$ cat config.mk
export PLATFORM = ihp-sg13g2
export DESIGN_NAME = tdc_encoder_pipe
export DESIGN_NICKNAME = d
export VERILOG_FILES = /design/src/rtl/tdc_encoder_pipe.sv
export SDC_FILE = /design/constraint.sdc
export NUM_CORES = 1
export LEC_CHECK = 0
export BUFFER_PORTS_ARGS = -buffer_cell sg13g2_buf_2
export CAP_MARGIN = 20
export CORE_MARGIN = 20
export CORE_UTILIZATION = 50
export CTS_CLUSTER_DIAMETER = 200
export DETAILED_ROUTE_END_ITERATION = 7
export GPL_TIMING_DRIVEN = 0
export PLACE_DENSITY = 0.72
export SLEW_MARGIN = 20
export SYNTH_ARGS = -nofsm -noshare
export SYNTH_HDL_FRONTEND = slang
export SYNTH_SLANG_ARGS = --single-unit
$ cat constraint.sdc
create_clock -name clk40M -period 2.6 [get_ports clk40M]
set_input_delay 0.13 -clock clk40M [delete_from_list [all_inputs] [get_ports clk40M]]
set_output_delay 0.13 -clock clk40M [all_outputs]
set_load 0.005 [all_outputs]
$ cat src/rtl/tdc_encoder_pipe.sv
// Three-stage pipelined TDC encoder: thermometer fine code plus coarse counters to a binary
// time code, with bubble/saturation quality flags, valid/ready backpressure and hit statistics.
module tdc_encoder_pipe #(
  parameter int unsigned FINE_W = 55,
  parameter int unsigned CNT_W  = 5,
  parameter int unsigned OUT_W  = 12,
  parameter int unsigned STAT_W = 16
) (
  input  logic              clk40M,
  input  logic              rst_n,
  input  logic              in_valid,
  output logic              in_ready,
  input  logic [FINE_W-1:0] fine_raw_code,
  input  logic [CNT_W-1:0]  counterA,
  input  logic [CNT_W-1:0]  counterB,
  output logic              out_valid,
  input  logic              out_ready,
  output logic [OUT_W-1:0]  TDC_bin_code,
  output logic [2:0]        err_flags,
  input  logic              cnt_clr,
  output logic [STAT_W-1:0] hit_cnt,
  output logic [STAT_W-1:0] err_cnt
);

  localparam int unsigned FineBinW = $clog2(FINE_W + 1);
  // coarse*FINE_W + fine_bin always fits in CNT_W + FineBinW + 1 bits
  localparam int unsigned FullW    = CNT_W + FineBinW + 1;
  localparam int unsigned HalfFine = FINE_W / 2;
  localparam logic [STAT_W-1:0] StatMax = {STAT_W{1'b1}};

  logic stall;
  logic advance;

  assign stall    = out_valid && !out_ready;
  assign advance  = !stall;
  assign in_ready = advance;

  // Stage 1: capture
  logic              s1_valid_q;
  logic [FINE_W-1:0] s1_fine_q;
  logic [CNT_W-1:0]  s1_cnt_a_q;
  logic [CNT_W-1:0]  s1_cnt_b_q;

  always_ff @(posedge clk40M or negedge rst_n) begin
    if (!rst_n) begin
      s1_valid_q <= 1'b0;
      s1_fine_q  <= '0;
      s1_cnt_a_q <= '0;
      s1_cnt_b_q <= '0;
    end else if (advance) begin
      s1_valid_q <= in_valid;
      if (in_valid) begin
        s1_fine_q  <= fine_raw_code;
        s1_cnt_a_q <= counterA;
        s1_cnt_b_q <= counterB;
      end
    end
  end

  // Stage 2: fine decode
  logic [FineBinW-1:0] fine_bin_d;
  logic [FineBinW-1:0] trans_d;
  logic [2:0]          err_d;

  always_comb begin
    fine_bin_d = '0;
    trans_d    = '0;
    for (int i = 0; i < FINE_W; i++) begin
      fine_bin_d = fine_bin_d + FineBinW'(s1_fine_q[i]);
    end
    for (int i = 0; i < FINE_W - 1; i++) begin
      trans_d = trans_d + FineBinW'(s1_fine_q[i] ^ s1_fine_q[i+1]);
    end
    err_d[0] = trans_d > FineBinW'(1);
    err_d[1] = ~|s1_fine_q;
    err_d[2] = &s1_fine_q;
  end

  logic                s2_valid_q;
  logic [FineBinW-1:0] s2_fine_bin_q;
  logic [2:0]          s2_err_q;
  logic [CNT_W-1:0]    s2_cnt_a_q;
  logic [CNT_W-1:0]    s2_cnt_b_q;

  always_ff @(posedge clk40M or negedge rst_n) begin
    if (!rst_n) begin
      s2_valid_q    <= 1'b0;
      s2_fine_bin_q <= '0;
      s2_err_q      <= '0;
      s2_cnt_a_q    <= '0;
      s2_cnt_b_q    <= '0;
    end else if (advance) begin
      s2_valid_q <= s1_valid_q;
      if (s1_valid_q) begin
        s2_fine_bin_q <= fine_bin_d;
        s2_err_q      <= err_d;
        s2_cnt_a_q    <= s1_cnt_a_q;
        s2_cnt_b_q    <= s1_cnt_b_q;
      end
    end
  end

  // Stage 3: coarse select; a short fine count means the hit landed after the falling phase
  logic [CNT_W-1:0] coarse_d;
  logic [FullW-1:0] full_code_d;

  always_comb begin
    coarse_d    = (s2_fine_bin_q < FineBinW'(HalfFine)) ? s2_cnt_b_q : s2_cnt_a_q;
    full_code_d = FullW'(coarse_d) * FullW'(FINE_W) + FullW'(s2_fine_bin_q);
  end

  logic             out_valid_q;
  logic [OUT_W-1:0] code_q;
  logic [2:0]       err_q;

  always_ff @(posedge clk40M or negedge rst_n) begin
    if (!rst_n) begin
      out_valid_q <= 1'b0;
      code_q      <= '0;
      err_q       <= '0;
    end else if (advance) begin
      out_valid_q <= s2_valid_q;
      if (s2_valid_q) begin
        code_q <= OUT_W'(full_code_d);
        err_q  <= s2_err_q;
      end
    end
  end

  assign out_valid    = out_valid_q;
  assign TDC_bin_code = code_q;
  assign err_flags    = err_q;

  // Statistics: count on output handshake, saturate, clear wins
  logic              out_hs;
  logic [STAT_W-1:0] hit_cnt_q, hit_cnt_d;
  logic [STAT_W-1:0] err_cnt_q, err_cnt_d;

  assign out_hs = out_valid_q && out_ready;

  always_comb begin
    hit_cnt_d = hit_cnt_q;
    err_cnt_d = err_cnt_q;
    if (cnt_clr) begin
      hit_cnt_d = '0;
      err_cnt_d = '0;
    end else if (out_hs) begin
      if (hit_cnt_q != StatMax) hit_cnt_d = hit_cnt_q + 1'b1;
      if ((|err_q) && (err_cnt_q != StatMax)) err_cnt_d = err_cnt_q + 1'b1;
    end
  end

  always_ff @(posedge clk40M or negedge rst_n) begin
    if (!rst_n) begin
      hit_cnt_q <= '0;
      err_cnt_q <= '0;
    end else begin
      hit_cnt_q <= hit_cnt_d;
      err_cnt_q <= err_cnt_d;
    end
  end

  assign hit_cnt = hit_cnt_q;
  assign err_cnt = err_cnt_q;

endmodule

# Yosys cells after proc, flatten, opt, wreduce, memory -nomap -nowiden
# Index checks and enable logic that the tools add are counted.
[word_totals] out_inout_bits=49 regBits=134 wordCells=208 in_bits=70
[op_classes] n_mul=1 addsub=110 order_cmp=2 mux=7 n_eq_ne=2 bitwise=55 n_reduce_logical=17
[op_table] cell="$add A6 B1 Y6" count=97
[op_table] cell="$mux W16" count=6
[op_table] cell="$reduce_and A55 Y1" count=1
[op_table] cell="$reduce_or A55 Y1" count=1
[op_table] cell="$xor A1 B1 Y1" count=54
[op_table] cell="$add A16 B1 Y16 const B" count=2
[op_table] cell="$ne A16 B16 Y1 const B" count=2
[op_table] cell="$add A11 B6 Y12" count=1
[op_table] cell="$add A5 B1 Y6" count=2
[op_table] cell="$mul A5 B6 Y11 const B" count=1
[op_table] cell="$add A4 B1 Y5" count=2
[op_table] cell="$reduce_and A2 Y1" count=5
[op_table] cell="$add A3 B1 Y4" count=2
[op_table] cell="$add A2 B1 Y3" count=2
[op_table] cell="$gt A6 B1 Y1 const B" count=1
[op_table] cell="$lt A6 B5 Y1 const B" count=1
[op_table] cell="$reduce_bool A2 Y1" count=3
[op_table] cell="$mux W5" count=1
[op_table] cell="$add A1 B1 Y2" count=2
[op_table] cell="$logic_and A1 B1 Y1" count=3
[op_table] cell="$logic_not A1 Y1" count=3
[op_table] cell="$reduce_or A3 Y1" count=1
[op_table] cell="$not A1 Y1" count=1

# Logic depth before layout (Yosys ltp)
# Gate-level depths: netlist of run 1.
[logic_depth] depth_word=55 depth_mapped=22 depth_no_buf=15

# Worst setup path after synthesis of run 1
# OpenSTA, ideal clock, no wires.
[synth_timing] path_type="register to register" startpoint="reg s1_fine_q[49]" endpoint="reg s2_fine_bin_q[4]" path_slack_ns=-0.160 required_ns=2.481 period_less_slack_ns=2.760 arrival_ns=2.641 path_stages_with_launch=22 setup_time_ns=0.119 path_buffers=6 path_cell_list="dfrbpq_1 -> buf_4 -> xnor2_1 -> xnor2_1 -> buf_2 -> xnor2_1 -> xnor2_1 -> xnor2_1 -> buf_4 -> nand2_1 -> mux2_1 -> buf_2 -> a221oi_1 -> nand4_1 -> a21o_1 -> buf_4 -> nand3_1 -> nand4_1 -> and3_1 -> buf_4 -> or4_1 -> nand3_1"
[synth_between] elab_chain_len=6
[synth_lines] item="start: declaration" line_no="40" rtl="logic [FINE_W-1:0] s1_fine_q;"
[synth_lines] item="start signal: assignment" line_no="53" rtl="s1_fine_q <= fine_raw_code;"
[synth_lines] item="$add A6 B1 Y6 (6 in series)" line_no="69" rtl="fine_bin_d = fine_bin_d + FineBinW'(s1_fine_q[i]);"
[synth_lines] item="end signal: assignment" line_no="95" rtl="s2_fine_bin_q <= fine_bin_d;"
[synth_lines] item="end: declaration" line_no="80" rtl="logic [FineBinW-1:0] s2_fine_bin_q;"
# Every way passes these cells.
# A chain may end at the register's enable or synchronous reset.

# Worst setup path in the final report of run 1
[layout_timing] startpoint="reg s1_fine_q[33]" endpoint="reg s2_fine_bin_q[5]"
[layout_between] elab_chain_len=22
[layout_lines] item="$add A6 B1 Y6 (22 in series)" line_no="69"
# Every way passes these cells.

==> results of run 1 <==
-- per-layer routing --
layer / GRT usage / wire (um) / up-vias
Metal5: 0 / 8 / -
Metal4: 0.009227 / 4494 / 4
Metal3: 0.1651 / 21860 / 549
Metal2: 0.2787 / 25940 / 5579
Metal1: - / - / 5979
-- cell type report --
| class | instances | share of cell area |
|---|---|---|
| flip-flops and latches | 133 | 0.2414 |
| repair buffers | 442 | 0.1611 |
| plain buffers | 144 | 0.05098 |
| multi-input cells | 1121 | 0.4819 |
| tie cells | 1 | 0.0002680 |
| clock inverters | 5 | 0.001005 |
| clock buffers | 49 | 0.05554 |
| inverters | 39 | 0.007839 |
-- placed cells by master (no fill, tap or decap), types with 6 or more instances in the layout --
cell / netlist / routed
dfrbpq_2: 0 / 12
nand2b_1: 19 / 19
buf_2: 22 / 167
nor2_1: 111 / 106
nor3_2: 0 / 8
mux2_1: 107 / 103
buf_4: 9 / 24
nor2b_1: 14 / 14
dfrbpq_1: 133 / 121
nor3_1: 29 / 21
a21oi_1: 80 / 68
inv_1: 39 / 44
xor2_1: 88 / 88
buf_1: 136 / 305
nor4_2: 1 / 8
buf_8: 8 / 56
a21oi_2: 0 / 12
a21o_1: 26 / 25
nand4_1: 32 / 32
nand2_1: 109 / 103
nand2_2: 0 / 6
or3_1: 9 / 9
o21ai_1: 111 / 111
a221oi_1: 18 / 18
xnor2_1: 199 / 199
dlygate4sd3_1: 0 / 66
and2_1: 27 / 25
and4_1: 8 / 8
buf_16: 0 / 17
a22oi_1: 24 / 24
nor4_1: 29 / 22
or2_1: 18 / 18
nand3_1: 49 / 49
-- path summary, 6_finish.rpt --
check	endpoint	slack [ps]	depth (start not counted)
max	s2_fine_bin_q[5]	-320	21
min	hit_cnt[0]	100	4
max reg2reg	s2_fine_bin_q[5]	-320	21
min reg2reg	TDC_bin_code[7]	290	2
max in group asynchronous	hit_cnt[11]	1390	6
min in group asynchronous	s1_fine_q[54]	360	3
-- repair_timing --
action,4_1_cts,5_1_grt
setup endpoints to repair,12,10
setup buffers,110,74
resized for setup,91,73
pin swaps,94,97
endpoints found under the hold margin,67,0
hold buffers,66,0
-- worst max-delay path: stages (launching register included) --
cell and delay (ps):
dfrbpq_2 200, buf_8 80, a21o_1 100, nand4_1 230, buf_2 160, a21o_1 140
a21o_1 140, and4_1 120, o21ai_1 120, buf_2 120, and4_1 200, o21ai_1 90
buf_4 100, buf_8 70, a221oi_1 180, nor4_1 70, a22oi_1 130, or2_1 130
and3_2 170, buf_2 90, nor4_2 30, nor4_2 90
-- state kept, by name (all words and copies together) (netlist names) --
name and count:
s2_valid_q 1, out_valid 1, TDC_bin_code 11, err_cnt 16, s1_cnt_a_q 5, s1_cnt_b_q 5, err_flags 3, s2_cnt_a_q 5
s2_err_q 3, hit_cnt 16, s1_valid_q 1, s1_fine_q 55, s2_cnt_b_q 5, s2_fine_bin_q 6
-- kinds of logic (layout without fill, tap and decap cells) --
kind of cell,after synthesis,in the layout
AO/OA/AOI/OAI,260,260
XOR/XNOR,287,287
buffers and inverters,214,679
flip-flops,133,133
multiplexers,107,107
other,1,1
AND/OR/NAND/NOR,467,467
-- stage by stage --
stage | TNS (ps) | setup slack [ps] | std cells
after detailed placement | -5622 | -739.4 | 1665
after CTS | -654.9 | -208.1 | 1875
after floorplan | -250.7 | -148.0 | 1469
final | -1105 | -322.4 | 1934
after global placement | -3231 | -602.1 | 1585
after global routing | -1797 | -422.0 | 1934
==> run metrics, run 1 <==
Synthesis Warnings 1; remaining global-route overflow 0; DRT Pass-1 Iters 5; ANT cells 0; post-synth cell types 33; register area share after synthesis 0.3097; tap cells 0; Routed Wire Length roughly 52 mm; violated checks fanout limit, setup timing; Tmin final slightly below 3000 ps; Worst EP required about 2800 ps; max frequency approximately 0.34 GHz; pins over their fanout limit 1; Num CTS Buffers around 50; Clock Skew between 15 and 20 ps; Post-Syn Instances 1469; outcome finished with violations; largest cells by area after synthesis dfrbpq_1 31%, xnor2_1 14%, mux2_1 9.2%; 1st-iter DRT viols just under 800; Crit Path Category reg -> reg; all-layer global routing usage 0.1099; Cell Area, Placed 22670 um2; PortBufs 116; worst hold path class in -> reg; Final Core Density 0.6595; Min-Delay Startpoint out_ready; Seq. cell area between 6000 and 7000 um2; Multi-input gate area 13050 um2; synthesized area ~21000 um2; unrepaired setup endpoints after global routing true; CP Data Arrival Time ~3200 ps; Synth Flop Type dfrbpq_1; first-pass GRT wire length between 70 and 80 mm; design area approximately 27000 um2; Worst-Margin Slew ~400 ps; post-synthesis area per instance about 14 um2; post-DP HPWL between 30 and 40 mm; H-Tree Level Count 5; multiplexer share of the synthesized area 0.09228; final period utilization 1.124; top post-synthesis cells by count 199 x xnor2_1, 136 x buf_1, 133 x dfrbpq_1, 111 x nor2_1, 111 x o21ai_1; WHS between 90 and 100 ps; Setup crit start s1_fine_q[33]; post-synthesis compound-gate area fraction 0.1235; crit-path max FO 6; Clock Tree Root buf_8; largest net degree at the start of global routing 17; Max-slew headroom 0.8410; IO Pins roughly 120; Setup crit end kind flip-flop; count leader, synth xnor2_1; Synth area leader dfrbpq_1; # DRC 0; Die Width ~250 um; clock latency on the worst-skew pair around 380 ps; CTS tree done; xor and xnor area share after synthesis 0.1980; post-synthesis simple-gate area fraction 0.1945; Critical R2R Launch s1_fine_q[33]; Hold Fails Final Rpt 0; Die Ht between 200 and 250 um; vias in the first global route approximately 12000; die area 60090 um2; Layout Nets about 2000; Slew Limit Fails 0; area delta synth->final 28.72%; vias 12110; Starting Density 0.5124; setup ws final -322.4 ps; clock sink total roughly 130; Wirelength per Cell approximately 27 um; top-area cell type share of the netlist area 0.3097; MaxCap Viol Count 0; crit start category flip-flop; proportion of layout cells with a drive suffix above 1 0.1680; Yosys reg bits between 100 and 150; routability cong. approximately 0.54; largest family of logic cells by synthesized area XOR/XNOR gates; Final ANT Viol Nets 0; initial antenna violation count 0; endpoints failing setup 4; clk buf depth 3; Post-Syn Nets ~1500; vias per std cell approximately 6.3; Core Area approximately 40000 um2; row cnt 53; Reg clk slew, reported paths 30 ps; FILL cells around 2000
Power of run 1 is not shown: default switching activity piles up to over one toggle a cycle in this logic, so the estimate is an artifact.
==> inputs of run 2 (changes only) <==
Settings changed: BUFFER_PORTS_ARGS -buffer_cell sg13g2_buf_2 to -buffer_cell sg13g2_buf_1, CELL_PAD_IN_SITES_DETAIL_PLACEMENT set to 0, CELL_PAD_IN_SITES_GLOBAL_PLACEMENT set to 1, CORE_MARGIN 20 to unset, CORE_UTILIZATION 50 to 44, PLACE_DENSITY 0.72 to unset, PLACE_DENSITY_LB_ADDON set to 0.1.
==> run metrics, run 2 (synthesis gave the netlist of run 1 again) <==
Reg clk slew, reported paths ~30 ps; Core Area approximately 47000 um2; tap cells 0; worst hold path class in -> reg; crit-path cells buf_2 -> buf_2 -> xnor2_1 -> xnor2_1 -> buf_1 -> o21ai_1 -> a22oi_1 -> o21ai_1 -> buf_1 -> a22oi_1 -> o21ai_1 -> buf_1 -> nand3b_1 -> a21o_1 -> nand4_1 -> xor2_1 -> buf_2 -> o21ai_1 -> a21o_2 -> or4_1 -> nand3_1; Setup crit end kind flip-flop; routability cong. just under 0.5; Largest register FFs 55; clock latency on the worst-skew pair 380 ps; Die Width ~250 um; Most flops, register s1_fine_q; Hold Fails Final Rpt 0; post-DP HPWL about 40 mm; MaxCap Viol Count 0; Worst-Margin Slew 359.8 ps; ANT cells 0; first-pass GRT wire length 79.04 mm; area delta synth->final 27.22%; pins over their fanout limit 1; violated checks fanout limit, setup timing; setup ws final -328.1 ps; IO Pins around 120; initial antenna violation count 0; Routed Wire Length between 50 and 60 mm; Max-slew headroom 0.8565; PortBufs between 100 and 150; proportion of layout cells with a drive suffix above 1 0.1050; largest net degree at the start of global routing 17; max frequency 0.3415 GHz; slowest stage delay, CP roughly 190 ps; H-Tree Level Count 5; Wirelength per Cell roughly 27 um; FILL cells 2681; Slew Limit Fails 0; DRT Pass-1 Iters 5; Worst EP required 2840 ps; WHS around 29 ps; Num CTS Buffers between 40 and 50; Clock Skew between 20 and 25 ps; Top cell by count, worst path o21ai_1; Tmin final approximately 2900 ps; all-layer global routing usage 0.1048; vias per std cell around 6; outcome finished with violations; CP Data Arrival Time approximately 3200 ps; unrepaired setup endpoints after global routing true; Crit Path Category reg -> reg; Max stage delay cell, worst path or4_1; clk buf depth 3; Starting Density 0.4471; most frequent cells in the layout 422 x buf_1, 199 x xnor2_1, 126 x dfrbpq_1, 111 x o21ai_1; endpoints failing setup 5; remaining global-route overflow 0; crit-path max FO 8; crit start category flip-flop; row cnt 57; most common cell after layout, fill and taps aside buf_1; # DRC 0; CTS tree done; Final ANT Viol Nets 0; Clock Tree Root buf_8; die area approximately 64000 um2; Final Core Density 0.5688; Layout Nets between 2000 and 2500; vias ~12000; vias in the first global route 11410; Die Ht about 250 um; final period utilization 1.126; 1st-iter DRT viols roughly 620; clock sink total around 130
## run 2: changes by cell type in the layout (fill, tap and decap cells not counted), sizes merged
cell / before / now
buf: 569 / 570
dlygate4sd3: 66 / 65
## run 2: metal layers
layer	track usage	up-vias	routed length, um	part of all wire
Metal1	-	5982	-	-
Metal2	0.2701	5442	28280	0.54
Metal3	0.1604	364	22240	0.42
Metal4	0.00006722	0	2077	0.039
Metal5	0	-	0	0
## run 2: cell type report
type	instances	area, um2	share of cell area
clock buffers	49	1504	0.05619
flip-flops and latches	133	6528	0.2439
multi-input cells	1121	13040	0.4871
inverters	39	212.3	0.007931
tie cells	1	7.258	0.0002711
plain buffers	151	1406	0.05253
clock inverters	5	27.22	0.001017
repair buffers	435	4044	0.1511
## run 2: path summary, 6_finish.rpt
kind	from	to	slack, ps	depth (start not counted)
setup / recovery	s1_fine_q[35]	s2_fine_bin_q[4]	-330	21
min in group asynchronous	rst_n	s1_fine_q[40]	390	3
hold / removal	fine_raw_code[4]	s1_fine_q[4]	30	2
hold reg to reg	s2_err_q[2]	s2_err_q[2]	280	2
setup reg to reg	s1_fine_q[35]	s2_fine_bin_q[4]	-330	21
max in group asynchronous	rst_n	s2_cnt_a_q[2]	1430	6
## run 2: metrics by stage
stage | std cells | setup WS, ps | area (um2) | setup TNS [ps]
finish | 1934 | -328.1 | 26770 | -1314
CTS | 1853 | -355.7 | 25850 | -1350
global placement | 1585 | -1106 | 21880 | -139790
global route | 1934 | -616.3 | 26770 | -3044
detailed placement | 1666 | -820.9 | 22470 | -6220
floorplan | 1469 | -148.0 | 21040 | -250.7
## run 2: critical path, delay by kind of cell (launching register included)
| family | cells | cell delay [ps] |
|---|---|---|
| and+or+nand+nor | 4 | 490 |
| buffers and inverters | 6 | 790 |
| xor gates and xnor gates | 3 | 430 |
| DFF | 1 | 170 |
| AOI/OAI and AO/OA | 8 | 930 |
## run 2: repair_timing
action                                  in CTS  in global routing
setup buffers                               81                 93
resized for setup                           65                 63
pin swaps                                   74                 83
endpoints found under the setup margin      12                 10
hold buffers                                65                  0
endpoints found under the hold margin       66                  0
Power of run 2 is left out for the same reason.
==> inputs of run 3 (changes only) <==
Settings changed: CTS_CLUSTER_DIAMETER 200 to unset, PLACE_DENSITY set to 0.86, PLACE_DENSITY_LB_ADDON 0.1 to unset.
==> run metrics, run 3 (synthesis gave the netlist of run 1 again) <==
outcome finished with violations; violated checks fanout limit, setup timing; Wirelength per Cell between 20 and 30 um; worst hold path class in -> reg; Num CTS Buffers 49; Seq. cell area 6539 um2; MaxCap Viol Count 0; CP Data Arrival Time around 3200 ps; endpoints failing setup 6; area delta synth->final 28.60%; remaining global-route overflow 0; vias approximately 12000; slowest stage delay, CP roughly 210 ps; Die Width ~250 um; Max stage delay cell, worst path or4_1; largest net degree at the start of global routing 17; crit-path max FO 7; vias per std cell 6.187; proportion of layout cells with a drive suffix above 1 0.1101; Layout Nets around 2000; all-layer global routing usage 0.1044; Setup crit end kind flip-flop; 1st-iter DRT viols roughly 840; Largest register FFs 55; total negative slack -1455 ps; Cell Area, Placed about 22000 um2; Tmin final between 2000 and 3000 ps; Most flops, register s1_fine_q; Core Area 47060 um2; ANT cells 0; first-pass GRT wire length about 79 mm; die area about 64000 um2; Multi-input gate area 13040 um2; Clock Tree Root buf_8; Starting Density 0.4471; clk buf depth 3; design area roughly 27000 um2; initial antenna violation count 0; Final Core Density 0.5750; Worst-Margin Slew between 400 and 500 ps; # DRC 0; clock latency on the worst-skew pair around 370 ps; Hold Fails Final Rpt 0; Max-slew headroom 0.8324; routability cong. 0.5012; Die Ht around 250 um; Reg clk slew, reported paths 30 ps; Routed Wire Length approximately 52 mm; vias in the first global route between 10000 and 15000; final period utilization 1.142; row cnt 57; Clock Skew 6.865 ps; tap cells 0; FILL cells 2508; crit start category flip-flop; DRT Pass-1 Iters 5; clock sink total approximately 130; Final ANT Viol Nets 0; PortBufs roughly 120; max frequency 0.3369 GHz; most common cell after layout, fill and taps aside buf_1; Slew Limit Fails 0; Crit Path Category reg -> reg; post-DP HPWL around 38 mm; IO Pins 119; unrepaired setup endpoints after global routing true; pins over their fanout limit 1; H-Tree Level Count 5; WHS roughly 11 ps; CTS tree done; Worst EP required roughly 2900 ps; setup ws final -368.1 ps; most frequent cells in the layout 444 x buf_1, 199 x xnor2_1, 120 x dfrbpq_1, 111 x o21ai_1, 105 x mux2_1; crit-path cells buf_8 -> xnor2_1 -> xnor2_1 -> buf_4 -> xnor2_1 -> buf_1 -> o21ai_1 -> nand3_1 -> a21oi_1 -> nor3_2 -> o21ai_1 -> buf_2 -> nand4_1 -> buf_1 -> a21o_1 -> nand3_1 -> nand4_1 -> and3_2 -> or4_1 -> nand3_1
[run 3: cell types whose count changed in the layout (fill, tap and decap cells not counted), moves of 2 or more]
| cell | previous run | this run |
|---|---|---|
| a21oi_1 | 67 | 65 |
| a21oi_2 | 13 | 15 |
| buf_1 | 422 | 444 |
| buf_8 | 54 | 59 |
| dfrbpq_1 | 126 | 120 |
| dfrbpq_2 | 7 | 13 |
| nor2_1 | 103 | 101 |
| nor2_2 | 8 | 10 |
| nor3_1 | 23 | 25 |
| nor3_2 | 6 | 4 |
[run 3: timing repair]
item,in CTS,in global routing
pin swaps,101,78
hold buffers,65,0
setup buffers,140,77
setup endpoints to repair,12,11
gates resized for setup,103,57
endpoints found under the hold margin,65,0
[run 3: through the flow]
| step | std cells | setup WS [ps] |
|---|---|---|
| after detailed placement | 1668 | -804.3 |
| after global placement | 1585 | -1018 |
| after CTS | 1909 | -199.7 |
| after global routing | 1961 | -547.1 |
| after floorplan | 1469 | -148.0 |
| final | 1961 | -368.1 |
[run 3: critical path, delay by kind of cell (launching register included)]
kind,cells,cell delay [ps]
AND/OR/NAND/NOR,8,1030
buffers and inverters,5,620
AO/OA/AOI/OAI,4,570
XOR/XNOR,3,440
flip-flops,1,190
[run 3: cell type report]
cell class	instances	share of cell area
tie	1	0.0002682
multi-input combinational	1121	0.4821
inverter	39	0.007846
clock inverter	5	0.001006
buffer	149	0.05211
clock buffer	49	0.05559
timing repair buffer	464	0.1594
sequential	133	0.2417
[run 3: path summary, 6_finish.rpt]
kind | startpoint | cells past startpoint | endpoint | slack, ps
setup / recovery | s1_fine_q[51] | 20 | s2_fine_bin_q[4] | -370
setup reg to reg | s1_fine_q[51] | 20 | s2_fine_bin_q[4] | -370
hold reg to reg | TDC_bin_code[6] | 2 | TDC_bin_code[6] | 280
hold / removal | fine_raw_code[54] | 2 | s1_fine_q[54] | 10
max in group asynchronous | rst_n | 6 | TDC_bin_code[7] | 1530
min in group asynchronous | rst_n | 2 | s1_fine_q[51] | 120
[run 3: layer usage]
layer,routed length (um),track usage
Metal4,3656,0.006520
Metal5,68,0
Metal3,22190,0.1614
Metal2,26360,0.2606
Power of run 3 is left out for the same reason.
